### config.mk
export PLATFORM = ihp-sg13g2
export DESIGN_NAME = tile_scheduler
export DESIGN_NICKNAME = d
export VERILOG_FILES = /design/src/rtl/tile_sched_pkg.sv /design/src/rtl/tile_idx_counter.sv /design/src/rtl/tile_scheduler.sv
export SDC_FILE = /design/constraint.sdc
export NUM_CORES = 1
export LEC_CHECK = 0
export ABC_CLOCK_PERIOD_IN_PS = 2600
export BUFFER_PORTS_ARGS = -buffer_cell sg13g2_buf_1
export CORE_ASPECT_RATIO = 0.6
export CORE_MARGIN = 20
export CORE_UTILIZATION = 54
export DETAILED_ROUTE_END_ITERATION = 6
export GPL_TIMING_DRIVEN = 0
export PLACE_DENSITY = 0.92
export SYNTH_ARGS = -nofsm -noshare
export SYNTH_HDL_FRONTEND = slang
export SYNTH_SLANG_ARGS = --single-unit
### constraint.sdc
create_clock -name clk -period 2.6 [get_ports clk]
set_input_delay 0.39 -clock clk [delete_from_list [all_inputs] [get_ports clk]]
set_output_delay 0.39 -clock clk [all_outputs]
set_load 0.02 [all_outputs]
### src/rtl/tile_sched_pkg.sv
// Shared types and default geometry for the tile scheduler.
package tile_sched_pkg;

  localparam int DEF_IDX_W         = 8;
  localparam int DEF_ADDR_W        = 20;
  localparam int DEF_W_TILE_STRIDE = 1024;

  typedef enum logic [2:0] {
    ST_IDLE  = 3'd0,
    ST_ISSUE = 3'd1,
    ST_WAIT  = 3'd2,
    ST_NEXT  = 3'd3,
    ST_DONE  = 3'd4
  } sched_state_e;

endpackage

### src/rtl/tile_idx_counter.sv
// Nested tile counter: K is the inner index, N the outer one; the
// acc_clear/last_k/last_tile flags are registered alongside the indices.
module tile_idx_counter
  import tile_sched_pkg::*;
#(
  parameter int IDX_W = DEF_IDX_W
) (
  input  logic             clk,
  input  logic             rst_n,
  input  logic             load,
  input  logic             step,
  input  logic [IDX_W-1:0] n_tiles,
  input  logic [IDX_W-1:0] k_tiles,
  output logic [IDX_W-1:0] n_idx,
  output logic [IDX_W-1:0] k_idx,
  output logic             acc_clear,
  output logic             last_k,
  output logic             last_tile
);

  localparam logic [IDX_W-1:0] ONE = IDX_W'(1);

  logic [IDX_W-1:0] n_lim_reg, n_lim_next;
  logic [IDX_W-1:0] k_lim_reg, k_lim_next;
  logic [IDX_W-1:0] n_idx_reg, n_idx_next;
  logic [IDX_W-1:0] k_idx_reg, k_idx_next;
  logic             acc_clear_reg, acc_clear_next;
  logic             last_k_reg, last_k_next;
  logic             last_n_reg, last_n_next;

  always_comb begin
    n_lim_next     = n_lim_reg;
    k_lim_next     = k_lim_reg;
    n_idx_next     = n_idx_reg;
    k_idx_next     = k_idx_reg;
    acc_clear_next = acc_clear_reg;
    last_k_next    = last_k_reg;
    last_n_next    = last_n_reg;
    if (load) begin
      n_lim_next     = n_tiles;
      k_lim_next     = k_tiles;
      n_idx_next     = '0;
      k_idx_next     = '0;
      acc_clear_next = 1'b1;
      last_k_next    = (k_tiles == ONE);
      last_n_next    = (n_tiles == ONE);
    end else if (step) begin
      if (last_k_reg) begin
        // K wraps: move to the next output-column tile
        k_idx_next     = '0;
        n_idx_next     = n_idx_reg + ONE;
        acc_clear_next = 1'b1;
        last_k_next    = (k_lim_reg == ONE);
        last_n_next    = ((n_idx_reg + ONE) == (n_lim_reg - ONE));
      end else begin
        k_idx_next     = k_idx_reg + ONE;
        acc_clear_next = 1'b0;
        last_k_next    = ((k_idx_reg + ONE) == (k_lim_reg - ONE));
      end
    end
  end

  always_ff @(posedge clk or negedge rst_n) begin
    if (!rst_n) begin
      n_lim_reg     <= '0;
      k_lim_reg     <= '0;
      n_idx_reg     <= '0;
      k_idx_reg     <= '0;
      acc_clear_reg <= 1'b0;
      last_k_reg    <= 1'b0;
      last_n_reg    <= 1'b0;
    end else begin
      n_lim_reg     <= n_lim_next;
      k_lim_reg     <= k_lim_next;
      n_idx_reg     <= n_idx_next;
      k_idx_reg     <= k_idx_next;
      acc_clear_reg <= acc_clear_next;
      last_k_reg    <= last_k_next;
      last_n_reg    <= last_n_next;
    end
  end

  assign n_idx     = n_idx_reg;
  assign k_idx     = k_idx_reg;
  assign acc_clear = acc_clear_reg;
  assign last_k    = last_k_reg;
  assign last_tile = last_k_reg & last_n_reg;

endmodule

### src/rtl/tile_scheduler.sv
// Layer tile scheduler driving global_controller one (n,k) tile at a time.
// Optional performance counters are enabled by defining TILE_SCHED_PERF_CNT_EN.
module tile_scheduler
  import tile_sched_pkg::*;
#(
  parameter int IDX_W         = DEF_IDX_W,
  parameter int ADDR_W        = DEF_ADDR_W,
  parameter int W_TILE_STRIDE = DEF_W_TILE_STRIDE
) (
  input  logic              clk,
  input  logic              rst_n,
  input  logic              sched_start,
  input  logic              sched_abort,
  input  logic [IDX_W-1:0]  cfg_n_tiles,
  input  logic [IDX_W-1:0]  cfg_k_tiles,
  input  logic [31:0]       cfg_seq_len,
  input  logic              ctrl_ap_idle,
  input  logic              ctrl_ap_done,
  output logic              tile_start,
  output logic [31:0]       tile_seq_len,
  output logic [IDX_W-1:0]  tile_n_idx,
  output logic [IDX_W-1:0]  tile_k_idx,
  output logic              tile_acc_clear,
  output logic              tile_last_k,
  output logic [ADDR_W-1:0] weight_base_addr,
  output logic              sched_busy,
  output logic              sched_done
`ifdef TILE_SCHED_PERF_CNT_EN
  ,
  output logic [31:0]       perf_busy_cycles,
  output logic [31:0]       perf_wait_cycles
`endif
);

  localparam logic [ADDR_W-1:0] STRIDE = ADDR_W'(W_TILE_STRIDE);

  sched_state_e      state_reg, state_next;
  logic [31:0]       seq_len_reg;
  logic [ADDR_W-1:0] addr_reg, addr_next;
  logic              tile_start_reg, tile_start_next;
  logic              cnt_load;
  logic              cnt_step;
  logic              last_tile;
  logic              cfg_zero;

  assign cfg_zero = (cfg_n_tiles == '0) || (cfg_k_tiles == '0);

  tile_idx_counter #(
    .IDX_W(IDX_W)
  ) u_idx (
    .clk      (clk),
    .rst_n    (rst_n),
    .load     (cnt_load),
    .step     (cnt_step),
    .n_tiles  (cfg_n_tiles),
    .k_tiles  (cfg_k_tiles),
    .n_idx    (tile_n_idx),
    .k_idx    (tile_k_idx),
    .acc_clear(tile_acc_clear),
    .last_k   (tile_last_k),
    .last_tile(last_tile)
  );

  always_comb begin
    state_next      = state_reg;
    tile_start_next = 1'b0;
    cnt_load        = 1'b0;
    cnt_step        = 1'b0;
    addr_next       = addr_reg;
    if (sched_abort) begin
      state_next = ST_IDLE;
    end else begin
      case (state_reg)
        ST_IDLE: begin
          if (sched_start) begin
            cnt_load   = 1'b1;
            addr_next  = '0;
            state_next = cfg_zero ? ST_DONE : ST_ISSUE;
          end
        end
        ST_ISSUE: begin
          if (ctrl_ap_idle) begin
            tile_start_next = 1'b1;
            state_next      = ST_WAIT;
          end
        end
        ST_WAIT: begin
          if (ctrl_ap_done) state_next = ST_NEXT;
        end
        ST_NEXT: begin
          // Indices park on the final tile rather than stepping past it
          if (last_tile) begin
            state_next = ST_DONE;
          end else begin
            cnt_step   = 1'b1;
            addr_next  = addr_reg + STRIDE;
            state_next = ST_ISSUE;
          end
        end
        ST_DONE:  state_next = ST_IDLE;
        default:  state_next = ST_IDLE;
      endcase
    end
  end

  always_ff @(posedge clk or negedge rst_n) begin
    if (!rst_n) begin
      state_reg      <= ST_IDLE;
      seq_len_reg    <= '0;
      addr_reg       <= '0;
      tile_start_reg <= 1'b0;
    end else begin
      state_reg      <= state_next;
      addr_reg       <= addr_next;
      tile_start_reg <= tile_start_next;
      if (cnt_load) seq_len_reg <= cfg_seq_len;
    end
  end

  assign tile_start       = tile_start_reg;
  assign tile_seq_len     = seq_len_reg;
  assign weight_base_addr = addr_reg;
  assign sched_busy       = (state_reg != ST_IDLE);
  assign sched_done       = (state_reg == ST_DONE);

`ifdef TILE_SCHED_PERF_CNT_EN
  logic [31:0] busy_cnt_reg;
  logic [31:0] wait_cnt_reg;

  always_ff @(posedge clk or negedge rst_n) begin
    if (!rst_n) begin
      busy_cnt_reg <= '0;
      wait_cnt_reg <= '0;
    end else if (cnt_load) begin
      busy_cnt_reg <= '0;
      wait_cnt_reg <= '0;
    end else begin
      if ((state_reg != ST_IDLE) && (busy_cnt_reg != '1))
        busy_cnt_reg <= busy_cnt_reg + 32'd1;
      // Stall cycles: tile ready but the controller is still occupied
      if ((state_reg == ST_ISSUE) && !ctrl_ap_idle && (wait_cnt_reg != '1))
        wait_cnt_reg <= wait_cnt_reg + 32'd1;
    end
  end

  assign perf_busy_cycles = busy_cnt_reg;
  assign perf_wait_cycles = wait_cnt_reg;
`endif

endmodule
==> results of run 1 <==
==> layout make-up <==
type                       count  area (µm²)
timing repair buffer         142        1030
multi-input combinational    272        3070
buffer                        26         218
clock buffer                  17         749
fill                         593        3780
clock inverter                15        81.6
tie                           10        72.6
sequential                    81        3970
inverter                      10        54.4
==> cell families after synthesis <==
kind of cell	after synthesis	share of synthesized area
compound gates	68	0.0872
xor+xnor	31	0.0615
mux	47	0.117
simple gates	126	0.154
flops	81	0.542
buf+inv	36	0.0372
other cells	1	0.000992
==> power by group through the flow <==
stage / sequential, µW / combinational, µW / clock [µW]
final: 2220 / 801 / 1360
after floorplan: 2320 / 396 / 0
after detailed placement: 2230 / 791 / 0
after global placement: 2230 / 729 / 0
after global routing: 2240 / 865 / 1430
after CTS: 2220 / 804 / 1370
==> worst register-to-register path, stage by stage (launching register included) <==
cell,delay (ns)
dfrbpq_1,0.18
buf_8,0.08
buf_1,0.12
nor2b_1,0.14
and2_1,0.12
buf_1,0.15
buf_2,0.14
buf_1,0.23
buf_2,0.17
buf_1,0.23
mux2_1,0.22
==> final timing paths <==
path                       slack, ns                to       startpoint  depth (start not counted)
min                             0.28  tile_seq_len[17]  cfg_seq_len[17]                          2
max reg2reg                     0.70   tile_seq_len[1]     state_reg[0]                         10
min reg2reg                     0.30    u_idx.k_idx[0]   u_idx.k_idx[0]                          1
min in group asynchronous       0.49   tile_seq_len[8]            rst_n                          2
max                             0.70   tile_seq_len[1]     state_reg[0]                         10
max in group asynchronous       1.53  tile_seq_len[28]            rst_n                          4
==> metal layers <==
| metal | track usage | wire (µm) | up-vias |
|---|---|---|---|
| Metal2 | 0.210 | 8150 | 1563 |
| Metal5 | 0 | 17 | - |
| Metal1 | - | - | 1762 |
| Metal3 | 0.160 | 8190 | 93 |
| Metal4 | 0 | 445 | 2 |
==> layout by cell type (no fill, tap or decap), types with 7 or more instances in the layout <==
master    synthesis  layout
a22oi_1          10      10
o21ai_1          42      42
nand3_1          14      14
nand2b_1          7       7
xnor2_1          17      17
inv_1            10      25
tielo             1      10
buf_16            0      16
buf_1            21     163
and2_1            9       9
a21oi_1          15      15
nand2_1          25      25
xor2_1           14      14
nor2_1           25      25
mux2_1           47      47
dfrbpq_1         81      81
nor3_1           17      17
==> per-stage QoR <==
step	total power, µW	instance area, µm²
floorplan	2720	7380
global placement	2960	8220
detailed placement	3020	8410
CTS	4400	9240
global route	4530	9240
finish	4380	9240
==> results.py, run 1 <==
metrics = {
    "outcome": {
        "outcome": "complete, but fails checks",
        "violations": "max-fanout violations",
    },
    "detailed_routing": {
        "drtAntennaViolNets": 0,
        "first_iter_violations": 225,
        "routedWlPerCell_um": 29.3,
        "drc": 0,
        "first_pass_iters": 4,
        "routed_wl_um": 16800,
        "via_count": 3420,
        "viasPerCell": 5.97,
    },
    "floorplanning": {
        "dieHeight_um": 130,
        "io_pins": 127,
        "coreArea_um2": 13000,
        "start_util": 0.562,
        "num_rows": 23,
        "design.die.area_um2": 24800,
        "taps": 0,
        "die_x_um": 190,
    },
    "synth": {
        "syn_area_um2": 7320,
        "ys_seq_elements": 81,
        "ys_seq_area_frac": 0.542,
        "synth_ff_type": "dfrbpq_1",
        "ys_warn_count": 1,
        "yosysTopAreaCell": "dfrbpq_1",
        "synth_cell_types": 30,
        "avgSynthCellArea_um2": 18.8,
        "netlist_instances": 390,
        "synthTopCellsByArea": "dfrbpq_1, mux2_1, o21ai_1",
        "synth.most_common_cell": "dfrbpq_1",
        "synth_top_area_share": 0.542,
        "synth_commonest_cells": "dfrbpq_1, mux2_1, o21ai_1",
    },
    "place": {
        "dpl.cell_count": 541,
        "port_buffers": 116,
        "gp_congestion": 0.600,
        "place.detailed.hpwl_um": 13100,
        "pre_cts_ws_ns": 0.513,
    },
    "timing": {
        "timing.final.ws_setup_ns": 0.704,
        "drv_slew": 0,
        "setup_viol": 0,
        "period_share": 0.729,
        "max_freq_mhz": 528,
        "rsz0062_at_grt": "no",
        "worst_hold_slack_ns": 0.284,
        "slew_headroom": 0.822,
        "fin_crit_ns": 1.90,
        "max_slew.worst_pin.slew_ns": 0.445,
        "skew_ns": 0.00582,
        "finalSetupTns_ns": 0,
        "drv_fanout": 1,
        "hold_viol": 0,
    },
    "final_layout": {
        "utilization": 0.710,
        "final_cells": 573,
        "nNetsFinal": 614,
        "diodes": 0,
        "largest_reg_flops": 32,
        "drive_gt1_frac": 0.0419,
        "area_growth_pct": 26.3,
    },
    "flow_run": {
        "cap_viol_max_count": 0,
    },
    "critical_path": {
        "critPathBufInv": 7,
        "critPathKind": "reg -> reg",
        "critPathCaptureType": "flop",
        "slowest_stage": "buf_1",
        "slowest_delay_ns": 0.23,
        "critPathTopFamily": "buffers and inverters",
        "crit_arrival_ns": 2.07,
        "start_kind": "flop",
        "cp_cell_sequence": "buf_8, buf_1, nor2b_1, and2_1, buf_1, buf_2, buf_1, buf_2, buf_1, mux2_1",
        "crit_top_cell": "buf_1",
        "required_ns": 2.77,
        "critPathMaxFanout": 8,
    },
    "pwr": {
        "internal_power_uw": 3370,
        "switching_share": 0.231,
        "switching_power_uw": 1010,
        "p_clk_frac": 0.311,
        "cellLeakagePower_uw": 0.299,
        "combPwrFrac": 0.183,
        "power.share.sequential": 0.506,
        "cellPowerDensity_nw_per_um2": 474,
        "irDropWorstVdd_v": 0.00489,
    },
    "clocking": {
        "h-tree-depth": 4,
        "cts_setup_buffers": 0,
        "cts_resized": 0,
        "cts_made_buffers": 17,
        "cts_buffer_depth": 2,
        "cts_hold_buf": 0,
        "clk_pin_slew_worst_paths_ns": 0.03,
        "clock_latency_ns": 0.30,
        "cts_tree": "done",
        "clockRootBuffer": "buf_8",
        "cts_sinks": 81,
    },
    "global_route": {
        "grt_overflow": 0,
        "antenna_found_initial": 0,
        "grt_pass1_wl_um": 25300,
        "grt_pass1_vias": 3430,
        "grtUsageTotal": 0.0912,
        "grt_max_degree": 17,
    },
    "min_path": {
        "hold_path.class": "in -> reg",
    },
}
No activity file was read; power rests on OpenSTA's default activity.
==> run 2, diff against run 1 <==
--- a/config.mk
+++ b/config.mk
@@ -5,14 +5,14 @@
 export SDC_FILE = /design/constraint.sdc
 export NUM_CORES = 1
 export LEC_CHECK = 0
-export ABC_CLOCK_PERIOD_IN_PS = 2600
+export ABC_CLOCK_PERIOD_IN_PS = 1600
 export BUFFER_PORTS_ARGS = -buffer_cell sg13g2_buf_1
 export CORE_ASPECT_RATIO = 0.6
 export CORE_MARGIN = 20
-export CORE_UTILIZATION = 54
+export CORE_UTILIZATION = 48
 export DETAILED_ROUTE_END_ITERATION = 6
 export GPL_TIMING_DRIVEN = 0
-export PLACE_DENSITY = 0.92
+export PLACE_DENSITY = 0.87
 export SYNTH_ARGS = -nofsm -noshare
 export SYNTH_HDL_FRONTEND = slang
 export SYNTH_SLANG_ARGS = --single-unit
==> constraint.sdc (replaced) <==
create_clock -name clk -period 1.6 [get_ports clk]
set_input_delay 0.24 -clock clk [delete_from_list [all_inputs] [get_ports clk]]
set_output_delay 0.24 -clock clk [all_outputs]
set_load 0.02 [all_outputs]
==> run 2 against run 1 <==
The run still ends with max-fanout violations unresolved. Cell area grew 0.90%. Worst setup slack lost 0.59 ns. Via count shrank 2.6%. Register-to-register slack lost 0.59 ns. First-iteration DRC count shrank 17%. Global-route usage shrank 0.97 points. Die area grew 9.2%. Critical path depth shrank 1. Count of clock-buffer cells in the layout is the same. Clock power grew 63%.
==> results.py, run 2 (synthesized netlist as in run 1, its figures left out) <==
metrics = {
    "final_layout": {
        "nNetsFinal": 619,
        "area_growth_pct": 27.5,
        "utilization": 0.647,
        "fill_cells": 719,
        "final_cells": 578,
        "largest_reg_flops": 32,
        "final_common_cell": "buf_1",
        "layout_common_cells": "buf_1, dfrbpq_1, mux2_1",
        "drive_gt1_frac": 0.0623,
        "diodes": 0,
    },
    "timing": {
        "skew_ns": 0.00386,
        "max_slew.worst_pin.slew_ns": 0.449,
        "finalSetupTns_ns": 0,
        "hold_viol": 0,
        "slew_headroom": 0.821,
        "fin_crit_ns": 1.48,
        "worst_hold_slack_ns": 0.115,
        "drv_fanout": 1,
        "drv_slew": 0,
        "setup_viol": 0,
        "max_freq_mhz": 675,
        "period_share": 0.926,
    },
    "critical_path": {
        "cp_cell_sequence": "buf_8, buf_1, nor2b_2, nand2_1, buf_1, buf_2, buf_1, buf_4, mux2_1",
        "crit_top_cell": "buf_1",
        "regToRegStartpoint": "state_reg[0]",
        "critPathKind": "reg -> reg",
        "start_kind": "flop",
        "required_ns": 1.77,
        "slowest_stage": "dfrbpq_1",
        "slowest_delay_ns": 0.19,
        "critPathCaptureType": "flop",
        "critPathMaxFanout": 8,
        "crit_arrival_ns": 1.66,
        "crit_start": "state_reg[0]",
    },
    "detailed_routing": {
        "drt-metal2-wl_um": 7910,
        "viasPerCell": 5.76,
        "first_pass_iters": 4,
        "dr_wl_metal3_um": 8360,
        "via_count": 3332,
        "routedWlPerCell_um": 28.4,
        "drtAntennaViolNets": 0,
        "drc": 0,
        "top_layer": "Metal4",
        "first_iter_violations": 187,
        "wl_metal4_um": 117,
        "routed_wl_um": 16400,
    },
    "floorplanning": {
        "coreArea_um2": 14400,
        "num_rows": 24,
        "taps": 0,
        "io_pins": 127,
        "start_util": 0.508,
        "die_x_um": 199,
        "dieHeight_um": 136,
        "design.die.area_um2": 27000,
    },
    "flow_run": {
        "cap_viol_max_count": 0,
    },
    "clocking": {
        "cts_tree": "done",
        "cts_made_buffers": 17,
        "clock_latency_ns": 0.30,
        "cts_buffer_depth": 2,
        "cts_sinks": 81,
        "h-tree-depth": 4,
        "clk_pin_slew_worst_paths_ns": 0.03,
        "clockRootBuffer": "buf_8",
    },
    "min_path": {
        "hold_path.class": "in -> reg",
        "min_from": "cfg_n_tiles[6]",
    },
    "pwr": {
        "cellLeakagePower_uw": 0.378,
        "switching_power_uw": 1630,
        "internal_power_uw": 5480,
        "irDropWorstVdd_v": 0.00590,
        "p_clk_frac": 0.312,
        "combPwrFrac": 0.183,
        "switching_share": 0.230,
        "total_power_uw": 7120,
        "power.share.sequential": 0.505,
        "cellPowerDensity_nw_per_um2": 763,
    },
    "place": {
        "dpl.cell_count": 541,
        "gp_congestion": 0.555,
        "place.detailed.hpwl_um": 13100,
        "port_buffers": 116,
    },
    "outcome": {
        "violations": "max-fanout violations",
        "outcome": "complete, but fails checks",
    },
    "global_route": {
        "grt_max_degree": 17,
        "grt_pass1_wl_um": 24400,
        "grt_overflow": 0,
        "grt_pass1_vias": 3526,
        "antenna_found_initial": 0,
        "grtUsageTotal": 0.0815,
    },
}
run 2: layout make-up:
class                      instances  area [µm²]  share of cell area
buffer                            25         210              0.0226
clock buffer                      17         749              0.0803
clock inverter                    15        81.6             0.00875
inverter                          10        54.4             0.00584
multi-input combinational        272        3090               0.332
sequential                        81        3970               0.426
tie                               10        72.6             0.00778
timing repair buffer             148        1100               0.117
run 2: power by group through the flow:
stage          Sequential, µW  Combinational (µW)  Clock, µW
2_1_floorplan            3770                 644          0
3_3_place_gp             3630                1180          0
3_5_place_dp             3610                1280          0
4_1_cts                  3590                1290       2250
5_1_grt                  3630                1410       2330
6_report                 3600                1300       2220
run 2: path summary, 6_finish.rpt:
| path | endpoint | slack [ns] | cells after the start |
|---|---|---|---|
| min reg2reg | u_idx.k_idx[0] | 0.29 | 1 |
| max in group asynchronous | u_idx.n_lim_reg[5] | 0.72 | 4 |
| min in group asynchronous | u_idx.n_lim_reg[3] | 0.30 | 2 |
| max reg2reg | u_idx.k_lim_reg[1] | 0.12 | 9 |
| max | u_idx.k_lim_reg[1] | 0.12 | 9 |
| min | u_idx.n_lim_reg[6] | 0.12 | 3 |
run 2: per-layer routing:
layer	global-route usage	vias up
Metal1	-	1770
Metal2	0.181	1539
Metal3	0.148	23
Metal4	0	0
Metal5	0	-
run 2: critical path: cells and delay by family, from the launching register on:
family / cells / cell delay, ns
buf+inv: 6 / 0.85
flops: 1 / 0.19
mux: 1 / 0.18
simple gates: 2 / 0.15
run 2: per-stage QoR:
stage          setup slack, ns  cell area [µm²]
5_1_grt               -0.00291             9330
2_1_floorplan            0.339             7380
3_3_place_gp            -0.772             8220
6_report                 0.119             9330
4_1_cts                0.00525             9250
3_5_place_dp            -0.290             8410
run 2: repair_timing:
item / 4_1_cts / 5_1_grt
hold buffers: 0 / 0
setup buffers: 0 / 6
endpoints found under the setup margin: 22 / 32
pin swaps: 0 / 2
gates resized for setup: 6 / 8
